`src/rtl/demosaic_frame_ctrl_pkg.sv`:
```
// Shared types and constants for the demosaic frame sequencer.
package demosaic_ctrl_pkg;

   typedef enum logic [2:0] {
      ST_IDLE,
      ST_WAIT_VS,
      ST_ACTIVE,
      ST_SKIP,
      ST_DRAIN,
      ST_DP_RST
   } state_t;

   localparam logic [1:0] ERR_NONE  = 2'd0;
   localparam logic [1:0] ERR_LINE  = 2'd1;
   localparam logic [1:0] ERR_SHORT = 2'd2;
   localparam logic [1:0] ERR_OVF   = 2'd3;

   localparam int DP_RST_CYC = 2;

endpackage

```
`src/rtl/demosaic_frame_ctrl_if.sv`:
```
// DVP input stream plus demosaic-side byte/handshake bundle.
interface demosaic_frame_ctrl_if;
   logic       cam_vsync;
   logic       cam_href;
   logic [7:0] cam_data;
   logic       cam_valid;
   logic [7:0] raw_data;
   logic       data_valid;
   logic       bayer_ready;
   logic       bayer_en;
   logic       dp_rst_n;
   logic       pix_valid;

   modport master (
      input  cam_vsync, cam_href, cam_data, cam_valid, bayer_ready, pix_valid,
      output raw_data, data_valid, bayer_en, dp_rst_n
   );

   modport slave (
      output cam_vsync, cam_href, cam_data, cam_valid, bayer_ready, pix_valid,
      input  raw_data, data_valid, bayer_en, dp_rst_n
   );
endinterface

```
`src/rtl/demosaic_frame_ctrl_edge_det.sv`:
```
// Edge detector for DVP sync lines; pulses are valid in the cycle the new level first appears.
module dvp_edge_det (
   input  logic clk,
   input  logic rst,
   input  logic vsync,
   input  logic href,
   output logic vs_rise,
   output logic vs_fall,
   output logic hr_fall
);

   logic vs_q;
   logic hr_q;

   always_ff @(posedge clk) begin
      if (rst) begin
         vs_q <= 1'b0;
         hr_q <= 1'b0;
      end else begin
         vs_q <= vsync;
         hr_q <= href;
      end
   end

   assign vs_rise = vsync & ~vs_q;
   assign vs_fall = ~vsync & vs_q;
   assign hr_fall = ~href & hr_q;

endmodule

```
`src/rtl/demosaic_frame_ctrl.sv`:
```
// Frame sequencer between the DVP byte stream and the demosaic datapath.
// Optional statistics counters are built when DEMOSAIC_CTRL_STATS_EN is defined.
module demosaic_frame_ctrl
   import demosaic_ctrl_pkg::*;
#(
   parameter int IM_X     = 1280,
   parameter int IM_Y     = 720,
   parameter int SKIP_W   = 4,
   parameter int DRAIN_TO = 4096
) (
   input  logic              clk,
   input  logic              rst,
   demosaic_frame_ctrl_if.master bus,
   input  logic              cfg_enable,
   input  logic [SKIP_W-1:0] cfg_skip,
   output logic              frame_start,
   output logic              frame_done,
   output logic              frame_err,
   output logic [1:0]        err_code,
   output logic              busy,
   output logic [15:0]       frame_cnt,
   output logic [15:0]       err_cnt
);

   localparam int CW = $clog2(IM_X + 1);
   localparam int RW = $clog2(IM_Y + 1);
   localparam int DW = $clog2(DRAIN_TO + 1);

   state_t            state;
   logic [CW-1:0]     col;
   logic [RW-1:0]     row;
   logic              line_long;
   logic              first_byte;
   logic [DW-1:0]     idle_cnt;
   logic [SKIP_W-1:0] skip_cnt;
   logic [1:0]        rst_cnt;
   logic              en_q;
   logic [7:0]        raw_data;
   logic              data_valid;
   logic              bayer_en;
   logic              dp_rst_n;
   logic              vs_rise, vs_fall, hr_fall;
   logic              fwd;
   logic [1:0]        fault;

   dvp_edge_det u_edge (
      .clk     (clk),
      .rst     (rst),
      .vsync   (bus.cam_vsync),
      .href    (bus.cam_href),
      .vs_rise (vs_rise),
      .vs_fall (vs_fall),
      .hr_fall (hr_fall)
   );

   assign fwd = bus.cam_valid & bus.cam_href;

   // Priority: vsync rise beats a simultaneous href fall; bytes past line end are not overflow.
   always_comb begin
      fault = ERR_NONE;
      if (state == ST_ACTIVE) begin
         if (vs_rise)
            fault = ERR_SHORT;
         else if (hr_fall && (col != CW'(IM_X) || line_long))
            fault = ERR_LINE;
         else if (fwd && col != CW'(IM_X) && !bus.bayer_ready)
            fault = ERR_OVF;
      end
   end

   always_ff @(posedge clk) begin
      if (rst) begin
         state       <= ST_IDLE;
         col         <= '0;
         row         <= '0;
         line_long   <= 1'b0;
         first_byte  <= 1'b0;
         idle_cnt    <= '0;
         skip_cnt    <= '0;
         rst_cnt     <= '0;
         en_q        <= 1'b0;
         raw_data    <= '0;
         data_valid  <= 1'b0;
         bayer_en    <= 1'b0;
         dp_rst_n    <= 1'b0;
         frame_start <= 1'b0;
         frame_done  <= 1'b0;
         frame_err   <= 1'b0;
         err_code    <= ERR_NONE;
         busy        <= 1'b0;
      end else begin
         frame_start <= 1'b0;
         frame_done  <= 1'b0;
         frame_err   <= 1'b0;
         data_valid  <= 1'b0;
         en_q        <= cfg_enable;
         case (state)
            ST_IDLE: begin
               skip_cnt <= '0;
               if (cfg_enable && !en_q) begin
                  state    <= ST_DP_RST;
                  dp_rst_n <= 1'b0;
                  rst_cnt  <= '0;
                  busy     <= 1'b1;
               end
            end
            ST_DP_RST: begin
               if (rst_cnt == 2'(DP_RST_CYC - 1)) begin
                  state    <= ST_WAIT_VS;
                  dp_rst_n <= 1'b1;
               end else begin
                  rst_cnt <= rst_cnt + 1'b1;
               end
            end
            ST_WAIT_VS, ST_SKIP: begin
               if (!cfg_enable) begin
                  state <= ST_IDLE;
                  busy  <= 1'b0;
               end else if (vs_fall) begin
                  if (skip_cnt == '0) begin
                     state      <= ST_ACTIVE;
                     bayer_en   <= 1'b1;
                     skip_cnt   <= cfg_skip;
                     col        <= '0;
                     row        <= '0;
                     line_long  <= 1'b0;
                     first_byte <= 1'b1;
                  end else begin
                     state    <= ST_SKIP;
                     skip_cnt <= skip_cnt - 1'b1;
                  end
               end
            end
            ST_ACTIVE: begin
               if (fault != ERR_NONE) begin
                  frame_err <= 1'b1;
                  err_code  <= fault;
                  bayer_en  <= 1'b0;
                  dp_rst_n  <= 1'b0;
                  rst_cnt   <= '0;
                  state     <= ST_DP_RST;
               end else if (hr_fall) begin
                  col <= '0;
                  row <= row + 1'b1;
                  if (row == RW'(IM_Y - 1)) begin
                     state    <= ST_DRAIN;
                     idle_cnt <= '0;
                  end
               end else if (fwd) begin
                  if (col == CW'(IM_X)) begin
                     line_long <= 1'b1;
                  end else begin
                     raw_data    <= bus.cam_data;
                     data_valid  <= 1'b1;
                     col         <= col + 1'b1;
                     frame_start <= first_byte;
                     first_byte  <= 1'b0;
                  end
               end
            end
            ST_DRAIN: begin
               if (bus.pix_valid) begin
                  idle_cnt <= '0;
               end else if (idle_cnt == DW'(DRAIN_TO - 1)) begin
                  frame_done <= 1'b1;
                  bayer_en   <= 1'b0;
                  if (cfg_enable) begin
                     state <= ST_WAIT_VS;
                  end else begin
                     state <= ST_IDLE;
                     busy  <= 1'b0;
                  end
               end else begin
                  idle_cnt <= idle_cnt + 1'b1;
               end
            end
            default: state <= ST_IDLE;
         endcase
      end
   end

   assign bus.raw_data   = raw_data;
   assign bus.data_valid = data_valid;
   assign bus.bayer_en   = bayer_en;
   assign bus.dp_rst_n   = dp_rst_n;

`ifdef DEMOSAIC_CTRL_STATS_EN
   always_ff @(posedge clk) begin
      if (rst) begin
         frame_cnt <= '0;
         err_cnt   <= '0;
      end else begin
         if (frame_done && frame_cnt != '1)
            frame_cnt <= frame_cnt + 1'b1;
         if (frame_err && err_cnt != '1)
            err_cnt <= err_cnt + 1'b1;
      end
   end
`else
   assign frame_cnt = '0;
   assign err_cnt   = '0;
`endif

endmodule
```
`src/flat_wrapper.sv`:
```
// flat-port wrapper written by rule: the top's interface ports become plain ports
module demosaic_frame_ctrl_flat import demosaic_ctrl_pkg::*;
#(
   parameter int IM_X     = 1280,
   parameter int IM_Y     = 720,
   parameter int SKIP_W   = 4,
   parameter int DRAIN_TO = 4096
)
  (clk, rst, cfg_enable, cfg_skip, frame_start, frame_done, frame_err, err_code, busy, frame_cnt, err_cnt, bus_cam_vsync, bus_cam_href, bus_cam_data, bus_cam_valid, bus_bayer_ready, bus_pix_valid, bus_raw_data, bus_data_valid, bus_bayer_en, bus_dp_rst_n);
  demosaic_frame_ctrl_if bus_i ();
  input  logic clk;
  input  logic rst;
  input  logic cfg_enable;
  input  logic [SKIP_W-1:0] cfg_skip;
  output logic frame_start;
  output logic frame_done;
  output logic frame_err;
  output logic [1:0] err_code;
  output logic busy;
  output logic [15:0] frame_cnt;
  output logic [15:0] err_cnt;
  input wire logic [$bits(bus_i.cam_vsync)-1:0] bus_cam_vsync;
  input wire logic [$bits(bus_i.cam_href)-1:0] bus_cam_href;
  input wire logic [$bits(bus_i.cam_data)-1:0] bus_cam_data;
  input wire logic [$bits(bus_i.cam_valid)-1:0] bus_cam_valid;
  input wire logic [$bits(bus_i.bayer_ready)-1:0] bus_bayer_ready;
  input wire logic [$bits(bus_i.pix_valid)-1:0] bus_pix_valid;
  output wire logic [$bits(bus_i.raw_data)-1:0] bus_raw_data;
  output wire logic [$bits(bus_i.data_valid)-1:0] bus_data_valid;
  output wire logic [$bits(bus_i.bayer_en)-1:0] bus_bayer_en;
  output wire logic [$bits(bus_i.dp_rst_n)-1:0] bus_dp_rst_n;
  assign bus_i.cam_vsync = bus_cam_vsync;
  assign bus_i.cam_href = bus_cam_href;
  assign bus_i.cam_data = bus_cam_data;
  assign bus_i.cam_valid = bus_cam_valid;
  assign bus_i.bayer_ready = bus_bayer_ready;
  assign bus_i.pix_valid = bus_pix_valid;
  assign bus_raw_data = bus_i.raw_data;
  assign bus_data_valid = bus_i.data_valid;
  assign bus_bayer_en = bus_i.bayer_en;
  assign bus_dp_rst_n = bus_i.dp_rst_n;
  demosaic_frame_ctrl #(.IM_X(IM_X), .IM_Y(IM_Y), .SKIP_W(SKIP_W), .DRAIN_TO(DRAIN_TO)) u_core (.clk(clk), .rst(rst), .bus(bus_i), .cfg_enable(cfg_enable), .cfg_skip(cfg_skip), .frame_start(frame_start), .frame_done(frame_done), .frame_err(frame_err), .err_code(err_code), .busy(busy), .frame_cnt(frame_cnt), .err_cnt(err_cnt));
endmodule
```
`config.mk`:
```
export PLATFORM = ihp-sg13g2
export DESIGN_NAME = demosaic_frame_ctrl_flat
export DESIGN_NICKNAME = d
export VERILOG_FILES = /design/src/rtl/demosaic_frame_ctrl_pkg.sv /design/src/rtl/demosaic_frame_ctrl_if.sv /design/src/rtl/demosaic_frame_ctrl_edge_det.sv /design/src/rtl/demosaic_frame_ctrl.sv /design/src/flat_wrapper.sv
export SDC_FILE = /design/constraint.sdc
export NUM_CORES = 1
export LEC_CHECK = 0
export BUFFER_PORTS_ARGS = -buffer_cell sg13g2_buf_2
export CORE_MARGIN = 20
export CORE_UTILIZATION = 55
export CTS_CLUSTER_DIAMETER = 150
export CTS_CLUSTER_SIZE = 7
export DETAILED_ROUTE_END_ITERATION = 10
export PLACE_DENSITY = 0.8
export SYNTH_ARGS = -nofsm -noshare
export SYNTH_HDL_FRONTEND = slang
export SYNTH_HIERARCHICAL = 1
export SYNTH_SLANG_ARGS = --single-unit
```
`constraint.sdc`:
```
create_clock -name clk -period 3.99 [get_ports clk]
set_input_delay 0.1995 -clock clk [delete_from_list [all_inputs] [get_ports clk]]
set_output_delay 0.1995 -clock clk [all_outputs]
set_load 0.1 [all_outputs]
```
==> impl_results.md, run 1 <==
* Hold Path Cell Cnt at 2
* Global-route wire length before repair at ~22 mm
* Total global routing overflow at 0
* Top_reg_cell synth: dfrbpq_1
* Gate power share at roughly 15%
* Worst path cell trace: nor2_1, nand3_1, o21ai_1, a221oi_1, buf_1, or3_1, a21oi_1
* IO Pins at between 60 and 70
* Die footprint at between 20000 and 25000 um^2
* GRT Util Overall at 8.07%
* Fmax at around 530 MHz
* Fin. Hold Viols at 0
* Final worst slack at around 2.1 ns
* Crit path from: u_core/col[2]
* Area of the core at about 13000 um^2
* Iteration-0 DRC Markers at 328
* RSZ-0062 raised after global routing: false
* Fraction of layout cells with a size suffix above 1 at about a tenth
* Capturing point of the worst reg2reg path: u_core/col[9]
* RR Startpoint: u_core/col[2]
* Largest net degree at the start of global routing at 17
* Dpl ws at 2.14 ns
* Starting density of the core at between 50% and 60%
* Area Growth Syn to Fin at 14.6%
* Initial antenna violation count at 0
* Clk pwr share at between 30% and 40%
* Drt wl/cell at roughly 22 um
* Final Setup Violations at 0
* Hold Crit Class: input port to flop
* Cts bufs inserted at 17
* ANT cells at 0
* Yosys reg bits at 65
* Latest clock arrival within the worst-skew pair at 0.34 ns
* Pleak at between 200 and 300 nW
* IO Port Bufs at 36
* H-Tree Depth at 4
* Slew @ Worst Pin at ~0.47 ns
* PD cells at roughly 200 nW/um^2
* Worst clock skew at ~0.0036 ns
* CP Capture Type: flop
* Cell Area, Synth at 7240 um^2
* Synth cell types at 34
* HP Start: bus_cam_href
* Drt pass-1 iters at 4
* R2R depth at 7
* Critical Path Slowest Stage Cell: o21ai_1
* Outcome: finished with violations
* Maximum VDD drop at about 3.0 mV
* Clk slew on worst S/H paths at approximately 0.040 ns
* Tmin final at about 1.9 ns
* CP peak stage delay at ~0.4 ns
* Reg power frac at between 50% and 60%
* Nets@finish at roughly 620
* Antenna-violating nets left at 0
* DP HPWL at slightly above 10 mm
* Sequential share of the synthesized area at approximately 44%
* Sw frac at 24.4%
* Vias in the first global route at around 3.7k
* Net Sw Power at about 0.41 mW
* DRC violations left at 0
* Max-fanout violation count at 1
* Worst Hold End: u_core/u_edge/hr_q
* Worst path arrival time at 2.11 ns
* Chip Height at 155 um
* Routability cong. at 0.543
* Fin crit share at a little under half
* Via-per-instance ratio at between 5 and 6
* CP Class: flop to flop
* Root buf cell: buf_4
* FP Rows at 29
* Cts hold-fix bufs at 1
* Tap cells at 0
* Reg2reg setup slack at around 2.1 ns
* Syn Area/Cell at 14.5 um^2
* Synth area leaders: dfrbpq_1 (44%), o21ai_1 (6.4%), a21oi_1 (5.4%)
* Post-synth top area share at 44.0%
* DIE WIDTH at 155 um
* Pint at around 1.3 mW
* Syn. warnings at 5
* Post-synthesis cell count at 498
* Required time worst endpoint at around 4.2 ns
* Wirelength, routed at approximately 14 mm
* Max Fanout on Critical Path at 8
* Worst setup SP type: flop
* Sink Count at 65
* Clock Path Buffers at 2
* Max Cap Viol at 0
* Fin. max-slew vios at 0
* Via Count at about 3.7k
* Post-synth top area cell: dfrbpq_1
* Post-CTS sizing at 0
* CTS tree: done
* Failing checks: fanout limit
* Headroom to the max-slew limit at about four fifths
* Post-CTS Setup Repair Bufs at 0
* Fin Setup TNS at 0 ns
[through the flow]
stage,hold WS (ns),cells,utilization [%],total power [mW],cell area [um^2]
6_report,0.0252,614,66.2,1.69,8300
5_1_grt,0.0106,614,66.2,1.76,8300
4_1_cts,0.0220,614,66.2,1.70,8300
3_5_place_dp,0.266,581,62.3,1.18,7810
3_3_place_gp,0.263,581,62.3,1.17,7810
2_1_floorplan,0.250,592,-,1.14,7920
[state kept, by name, summed over array words and instances (netlist names), 2 cells and up]
signal and count:
u_core/bus.raw_data 8, u_core/col 11, u_core/err_code 2, u_core/idle_cnt 13
u_core/row 10, u_core/rst_cnt 2, u_core/skip_cnt 4, u_core/state 3
[critical path: cells and delay by family, from the launching register on]
kind / cells / cell delay [ns]
AOI/OAI and AO/OA: 3 / 0.81
and+or+nand+nor: 3 / 0.54
DFF: 1 / 0.23
buffers and inverters: 1 / 0.20
[logic make-up after synthesis]
logic type             after synthesis  synth area share, %
AO/OA/AOI/OAI                      111                 14.9
multiplexers                         8                 2.01
other                                3                0.301
flip-flops                          65                 44.0
buffers and inverters               96                 10.3
AND/OR/NAND/NOR                    215                 28.5
[cell usage after synthesis (2+ instances only)]
master,n
and2_1,21
nor3_1,20
dfrbpq_1,65
nand3b_1,7
mux2_1,8
nor2b_2,3
nand3_1,21
nand2_1,31
nor3_2,2
and3_1,4
buf_2,8
a22oi_1,3
buf_8,3
nand2b_1,4
nand4_1,13
a221oi_1,9
or2_1,10
o21ai_1,51
nor4_1,5
or4_1,9
a21oi_1,43
a21o_1,5
buf_1,53
buf_4,5
and4_1,5
tiehi,2
or3_1,7
nor2b_1,14
inv_1,27
nor2_1,35
nor4_2,2
[area by class of cell]
cell class | instances | area, um^2
clock inverter | 15 | 81.6
sequential | 65 | 3180
tie | 97 | 704
timing repair buffer | 59 | 503
clock buffer | 17 | 392
multi-input combinational | 334 | 3280
fill | 650 | 4230
inverter | 27 | 147
[power groups by stage]
stage,sequential [mW],combinational [mW],clock [mW]
2_1_floorplan,0.936,0.202,0
3_3_place_gp,0.931,0.242,0
3_5_place_dp,0.931,0.246,0
4_1_cts,0.922,0.247,0.529
5_1_grt,0.923,0.276,0.556
6_report,0.922,0.253,0.519
[how the worst max path moves through the flow]
| stage | end | slack, ns | depth (start not counted) |
|---|---|---|---|
| finish | u_core/col[9] | 2.09 | 7 |
| global placement | u_core/col[3] | 2.23 | 7 |
| detailed placement | u_core/col[9] | 2.14 | 7 |
| floorplan | u_core/col[4] | 2.65 | 10 |
| CTS | u_core/col[9] | 2.13 | 7 |
| global route | u_core/col[10] | 1.96 | 7 |
[per-layer routing]
metal | wire length [um] | global-route usage (%)
Metal5 | 0 | 0
Metal4 | 725 | 0.154
Metal3 | 5810 | 12.0
Metal2 | 7140 | 21.3
[layout by cell type, fill, tap and decap left out, types with 2 or more instances in the layout]
cell type,count
a21o_1,5
a21oi_1,43
a221oi_1,9
a22oi_1,3
and2_1,21
and3_1,4
and4_1,5
buf_1,22
buf_2,36
buf_8,16
dfrbpq_1,65
inv_1,42
mux2_1,8
nand2_1,31
nand2b_1,4
nand3_1,21
nand3b_1,7
nand4_1,13
nor2_1,35
nor2b_1,14
nor2b_2,3
nor3_1,20
nor3_2,2
nor4_1,5
nor4_2,2
o21ai_1,51
or2_1,10
or3_1,7
or4_1,9
tiehi,65
tielo,32
Power figures use the tool's default switching activity.
==> inputs of run 2 (changes only) <==
==> constraint.sdc (replaced) <==
create_clock -name clk -period 1.9 [get_ports clk]
set_input_delay 0.095 -clock clk [delete_from_list [all_inputs] [get_ports clk]]
set_output_delay 0.095 -clock clk [all_outputs]
set_load 0.1 [all_outputs]
==> impl_results.md, run 2 (synthesis results as in run 1) <==
* Outcome: finished with violations
* Failing checks: fanout limit
* Global-route wire length before repair at 22.3 mm (-0.35%)
* Max Cap Viol at 0 (unchanged)
* Cts bufs inserted at 17 (unchanged)
* Area of the core at 12500 um^2 (unchanged)
* CP Buf/Inv Count at 0 (-1)
* WP depth at 6 (-1)
* Area Growth Syn to Fin at 15.7%
* Area of the multi-input gates at 3280 um^2 (unchanged)
* RSZ-0062 raised after global routing: false
* Latest clock arrival within the worst-skew pair at 0.33 ns (about the same)
* CP Class: flop to flop
* CP peak stage delay at 0.36 ns (-0.04 ns)
* Net Sw Power at 0.862 mW (+110%)
* Placed Cells at 585 (+0.69%)
* Reg power frac at 54.5% (about the same)
* Final worst slack at 0.202 ns (-1.89 ns)
* Post-CTS Setup Repair Bufs at 0 (unchanged)
* Maximum VDD drop at 6.33 mV (+110%)
* Sink Count at 65 (unchanged)
* Fin crit share at 89.4% (+42 points)
* Fin Setup TNS at 0 ns (unchanged)
* Gate power share at 15.3% (+0.4 points)
* Fmax at 589 MHz (+12%)
* Non-filler instance count after layout at 621 (+1.1%)
* GRT Util Overall at 8.02% (-0.054 points)
* Drt pass-1 iters at 4 (unchanged)
* Worst clock skew at 0.00457 ns (+0.000937 ns)
* Max FFs per register at 13 (unchanged)
* DRC violations left at 0 (unchanged)
* Nets@finish at 628 (+1.1%)
* Required time worst endpoint at 2.08 ns (-2.12 ns)
* FP Rows at 29 (unchanged)
* Critical Path Slowest Stage Cell: nand3_1
* Fraction of layout cells with a size suffix above 1 at 9.98% (-0.11 points)
* Crit-path most repeated cell: nand3_1
* IO Pins at 69 (unchanged)
* Final Setup Violations at 0 (unchanged)
* Largest net degree at the start of global routing at 17 (unchanged)
* Hold Path Cell Cnt at 3 (+1)
* Fin. Hold Viols at 0 (unchanged)
* ANT cells at 0 (unchanged)
* Tap cells at 0 (unchanged)
* R2R depth at 6 (-1)
* H-Tree Depth at 4 (unchanged)
* Routing usage on Metal3 at 12.0% (+0.059 points)
* Tmin final at 1.70 ns (-0.203 ns)
* Total global routing overflow at 0 (unchanged)
* Vias in the first global route at 3630 (-0.82%)
* Starting density of the core at 57.8% (unchanged)
* Max-fanout violation count at 1 (unchanged)
* Die footprint at 23900 um^2 (unchanged)
* Total Power at 3.56 mW (+110%)
* DIE WIDTH at 155 um (unchanged)
* Drt wl/cell at 22.1 um (-0.82%)
* Max Fanout on Critical Path at 6 (-2)
* Largest registers: u_core/idle_cnt x13, u_core/col x11, u_core/row x10
* Hold Crit Class: input port to flop
* Sw frac at 24.2% (-0.16 points)
* Clk pwr share at 30.2% (-0.4 points)
* CP Capture Type: flop
* Wirelength, routed at 13.7 mm (+0.31%)
* Via-per-instance ratio at 5.77 (-3.4%)
* Pleak at 296 nW (-0.78%)
* Clock Path Buffers at 2 (unchanged)
* Top reg by flops: u_core/idle_cnt
* Chip Height at 155 um (unchanged)
* Worst setup SP type: flop
* Root buf cell: buf_4
* Clk slew on worst S/H paths at 0.03 ns (about the same)
* Slew @ Worst Pin at 0.501 ns (+0.0338 ns)
* IO Port Bufs at 36 (unchanged)
* Initial antenna violation count at 0 (unchanged)
* Pint at 2.69 mW (+110%)
* Routability cong. at 0.545 (+0.48%)
* Cell class contributing the biggest share of worst-path delay: simple AND/OR/NAND/NOR gates
* Headroom to the max-slew limit at 80.0% (-1.3 points)
* CTS tree: done
* Metal4 Resource Use GR at 0.115% (-0.038 points)
* Worst path cell trace: nor2b_1, nand3_1, o21ai_1, nand3_1, a21o_1, a221oi_1
* Worst path arrival time at 1.88 ns (-0.23 ns)
* Filler cell count in the final layout at 630 (-3.1%)
* Sequential cell area at 3180 um^2 (unchanged)
* Worst hold slack at 0.0142 ns (-0.0110 ns)
* GRT Metal2 Usage at 21.0% (-0.29 points)
* DP HPWL at 10.5 mm (+1.5%)
* Fin. max-slew vios at 0 (unchanged)
* Iteration-0 DRC Markers at 211 (-36%)
* Via Count at 3585 (-2.3%)
* Antenna-violating nets left at 0 (unchanged)
* Dpl ws at 0.242 ns (-1.90 ns)
* Most used routing layer: Metal2
* PD cells at 425 nW/um^2 (+110%)
* Most frequent cells in the layout: dfrbpq_1 (65), tiehi (65), o21ai_1 (51)
run 2: cell count changes in the layout (fill, tap and decap cells not counted):
cell,previous run,this run
dlygate4sd3_1,1,4
buf_1,22,26
run 2: per-layer routing:
metal,wire [um],part of all wire [%]
Metal2,7480,55
Metal3,5720,42
Metal4,513,3.7
Metal5,7,0.051
run 2: area by class of cell:
cell class / instances / share of cell area, %
Tie cell: 97 / 8.41
Inverter: 27 / 1.76
Timing Repair Buffer: 66 / 6.93
Sequential cell: 65 / 38.0
Clock buffer: 17 / 4.68
Multi-Input combinational cell: 334 / 39.2
Clock inverter: 15 / 0.975
run 2: power groups by stage:
stage          logic, mW  clock network, mW  registers, mW
2_1_floorplan      0.424                  0           1.97
3_3_place_gp       0.515                  0           1.95
3_5_place_dp       0.522                  0           1.96
4_1_cts            0.530               1.09           1.94
5_1_grt            0.590               1.15           1.94
6_report           0.543               1.07           1.94
run 2: worst min-delay path: cells and delay by family:
family / cells / cell delay, ns
buffers and inverters: 2 / 0.16
and+or+nand+nor: 1 / 0.05
run 2: worst paths after layout:
| path | slack [ns] | startpoint | end |
|---|---|---|---|
| max | 0.20 | u_core/col[10] | u_core/idle_cnt[2] |
| min reg2reg | 0.28 | u_core/first_byte | u_core/frame_start |
| min | 0.01 | cfg_enable | u_core/en_q |
| max reg2reg | 0.20 | u_core/col[10] | u_core/idle_cnt[2] |
run 2: metrics by stage:
step	util, %	area (um^2)
after detailed placement	62.6	7830
after global placement	62.6	7830
after CTS	66.9	8370
final	66.9	8370
after floorplan	-	7920
after global routing	66.9	8370
run 2: timing repair:
action,CTS,global route
endpoints found under the hold margin,3,0
hold buffers,4,0
gates resized for setup,0,0
==> inputs of run 3 (changes only) <==
==> constraint.sdc (replaced) <==
create_clock -name clk -period 1.9 [get_ports clk]
set_input_delay 0.38 -clock clk [delete_from_list [all_inputs] [get_ports clk]]
set_output_delay 0.38 -clock clk [all_outputs]
set_load 0.1 [all_outputs]
==> impl_results.md, run 3 (synthesis results as in run 1) <==
* Outcome: finished with violations
* Failing checks: fanout limit
* Max FFs per register at 13 (unchanged)
* Area of the core at 12500 um^2 (unchanged)
* Hold Crit Class: input port to flop
* Filler cell count in the final layout at 613 (-2.7%)
* Die footprint at 23900 um^2 (unchanged)
* RR Startpoint: u_core/col[3]
* Total global routing overflow at 0 (unchanged)
* Nets@finish at 632 (+0.64%)
* DIE WIDTH at 155 um (unchanged)
* Fin crit share at 87.4% (-2.0 points)
* Worst path arrival time at 1.88 ns (about the same)
* Max Fanout on Critical Path at 7 (+1)
* Required time worst endpoint at 2.12 ns (+0.04 ns)
* Starting density of the core at 57.8% (unchanged)
* Fmax at 602 MHz (+2.3%)
* CTS tree: done
* Largest net degree at the start of global routing at 17 (unchanged)
* Total Power at 3.54 mW (-0.44%)
* Cell class contributing the biggest share of worst-path delay: simple AND/OR/NAND/NOR gates
* Critical Path Slowest Stage Cell: dfrbpq_1
* Iteration-0 DRC Markers at 180 (-15%)
* R2R depth at 8 (+2)
* Clock Path Buffers at 2 (unchanged)
* Initial antenna violation count at 0 (unchanged)
* Slew @ Worst Pin at 0.353 ns (-0.148 ns)
* Cts bufs inserted at 17 (unchanged)
* Final Setup Violations at 0 (unchanged)
* Pleak at 300 nW (+1.2%)
* Headroom to the max-slew limit at 85.9% (+5.9 points)
* Worst setup SP type: flop
* IO Pins at 69 (unchanged)
* Via Count at 3610 (+0.70%)
* Root buf cell: buf_4
* Worst path cell trace: nor3_2, nand3_1, o21ai_1, a221oi_1, buf_1, buf_1, or4_1, nand2_1
* DRC violations left at 0 (unchanged)
* Latest clock arrival within the worst-skew pair at 0.34 ns (about the same)
* CP peak stage delay at 0.24 ns (-0.12 ns)
* Clk slew on worst S/H paths at 0.03 ns (about the same)
* Drt pass-1 iters at 4 (unchanged)
* PD cells at 423 nW/um^2 (-0.37%)
* Placed Cells at 591 (+1.0%)
* Crit-path most repeated cell: buf_1
* Drt wl/cell at 21.3 um (-3.6%)
* Wirelength, routed at 13.3 mm (-3.0%)
* Antenna-violating nets left at 0 (unchanged)
* Area Growth Syn to Fin at 15.6% (about the same)
* Top reg by flops: u_core/idle_cnt
* FP Rows at 29 (unchanged)
* Chip Height at 155 um (unchanged)
* Sink Count at 65 (unchanged)
* Worst clock skew at 0.00844 ns (+0.00387 ns)
* Crit path to: u_core/col[5]
* DP HPWL at 10.3 mm (-2.3%)
* IO Port Bufs at 36 (unchanged)
* Fraction of layout cells with a size suffix above 1 at 10.1% (+0.096 points)
* ANT cells at 0 (unchanged)
* Tmin final at 1.66 ns (-0.0378 ns)
* Reg2reg setup slack at 0.24 ns (+0.04 ns)
* Fin Setup TNS at 0 ns (unchanged)
* Final core utilization at 66.8% (about the same)
* Largest registers: u_core/idle_cnt x13, u_core/col x11, u_core/row x10
* Global-route wire length before repair at 21.7 mm (-2.6%)
* H-Tree Depth at 4 (unchanged)
* Fin. max-slew vios at 0 (unchanged)
* Post-CTS sizing at 0 (unchanged)
* Crit path from: u_core/col[3]
* Routability cong. at 0.543 (-0.42%)
* Non-filler instance count after layout at 625 (+0.64%)
* RSZ-0062 raised after global routing: false
* CP Buf/Inv Count at 2 (+2)
* GRT Util Overall at 7.92% (-0.10 points)
* Maximum VDD drop at 6.87 mV (+8.6%)
* Max-fanout violation count at 1 (unchanged)
* Fin. Hold Viols at 0 (unchanged)
* Tap cells at 0 (unchanged)
* Max Cap Viol at 0 (unchanged)
* Most frequent cells in the layout: dfrbpq_1 (65), tiehi (65), o21ai_1 (51)
* Via-per-instance ratio at 5.78 (about the same)
* Capturing point of the worst reg2reg path: u_core/col[5]
* CP Class: flop to flop
* CP Capture Type: flop
* WP depth at 8 (+2)
* Vias in the first global route at 3552 (-2.1%)
## run 3: how the worst min path moves through the flow
stage / to / depth (start not counted) / startpoint / slack (ns)
final: u_core/u_edge/hr_q / 2 / bus_cam_href / 0.21
after global routing: u_core/u_edge/vs_q / 2 / bus_cam_vsync / 0.19
after CTS: u_core/u_edge/hr_q / 2 / bus_cam_href / 0.19
after detailed placement: u_core/frame_start / 1 / u_core/first_byte / 0.27
after global placement: u_core/frame_start / 1 / u_core/first_byte / 0.26
after floorplan: u_core/frame_start / 1 / u_core/first_byte / 0.26
## run 3: cell type report
type                       instances  area, um^2  share of cell area, %
multi-input combinational        334        3280                   39.2
tie                               97         704                   8.41
inverter                          27         147                   1.76
clock inverter                    15        81.6                  0.976
sequential                        65        3180                   38.1
clock buffer                      17         392                   4.68
timing repair buffer              70         575                   6.87
## run 3: what timing repair did
item / CTS / global route
endpoints found under the setup margin: 0 / 5
setup buffers: 0 / 2
hold buffers: 0 / 0
## run 3: per-stage QoR
stage	instance area [um^2]	setup slack, ns	hold WS (ns)
floorplan	7920	0.390	0.255
global placement	7880	0.241	0.261
detailed placement	7880	0.177	0.269
CTS	8350	0.170	0.192
global route	8370	0.0745	0.191
finish	8370	0.240	0.209
## run 3: worst register-to-register path, delay by kind of cell (launching register included)
family	cells	stage delay, ns
buffers and inverters	2	0.33
DFF	1	0.24
AOI/OAI and AO/OA	2	0.35
and+or+nand+nor	4	0.62
## run 3: per-layer routing
layer / part of all wire [%] / up-vias / track usage, % / wire length (um)
Metal2: 54 / 1632 / 21.3 / 7200
Metal1: - / 1883 / - / -
Metal4: 3.2 / 0 / 0.173 / 422
Metal5: 0 / - / 0 / 0
Metal3: 43 / 95 / 11.4 / 5700
## run 3: power breakdown
part	internal, mW	switching, mW
combinational	0.125	0.404
sequential	1.91	0.0335
clock	0.658	0.412
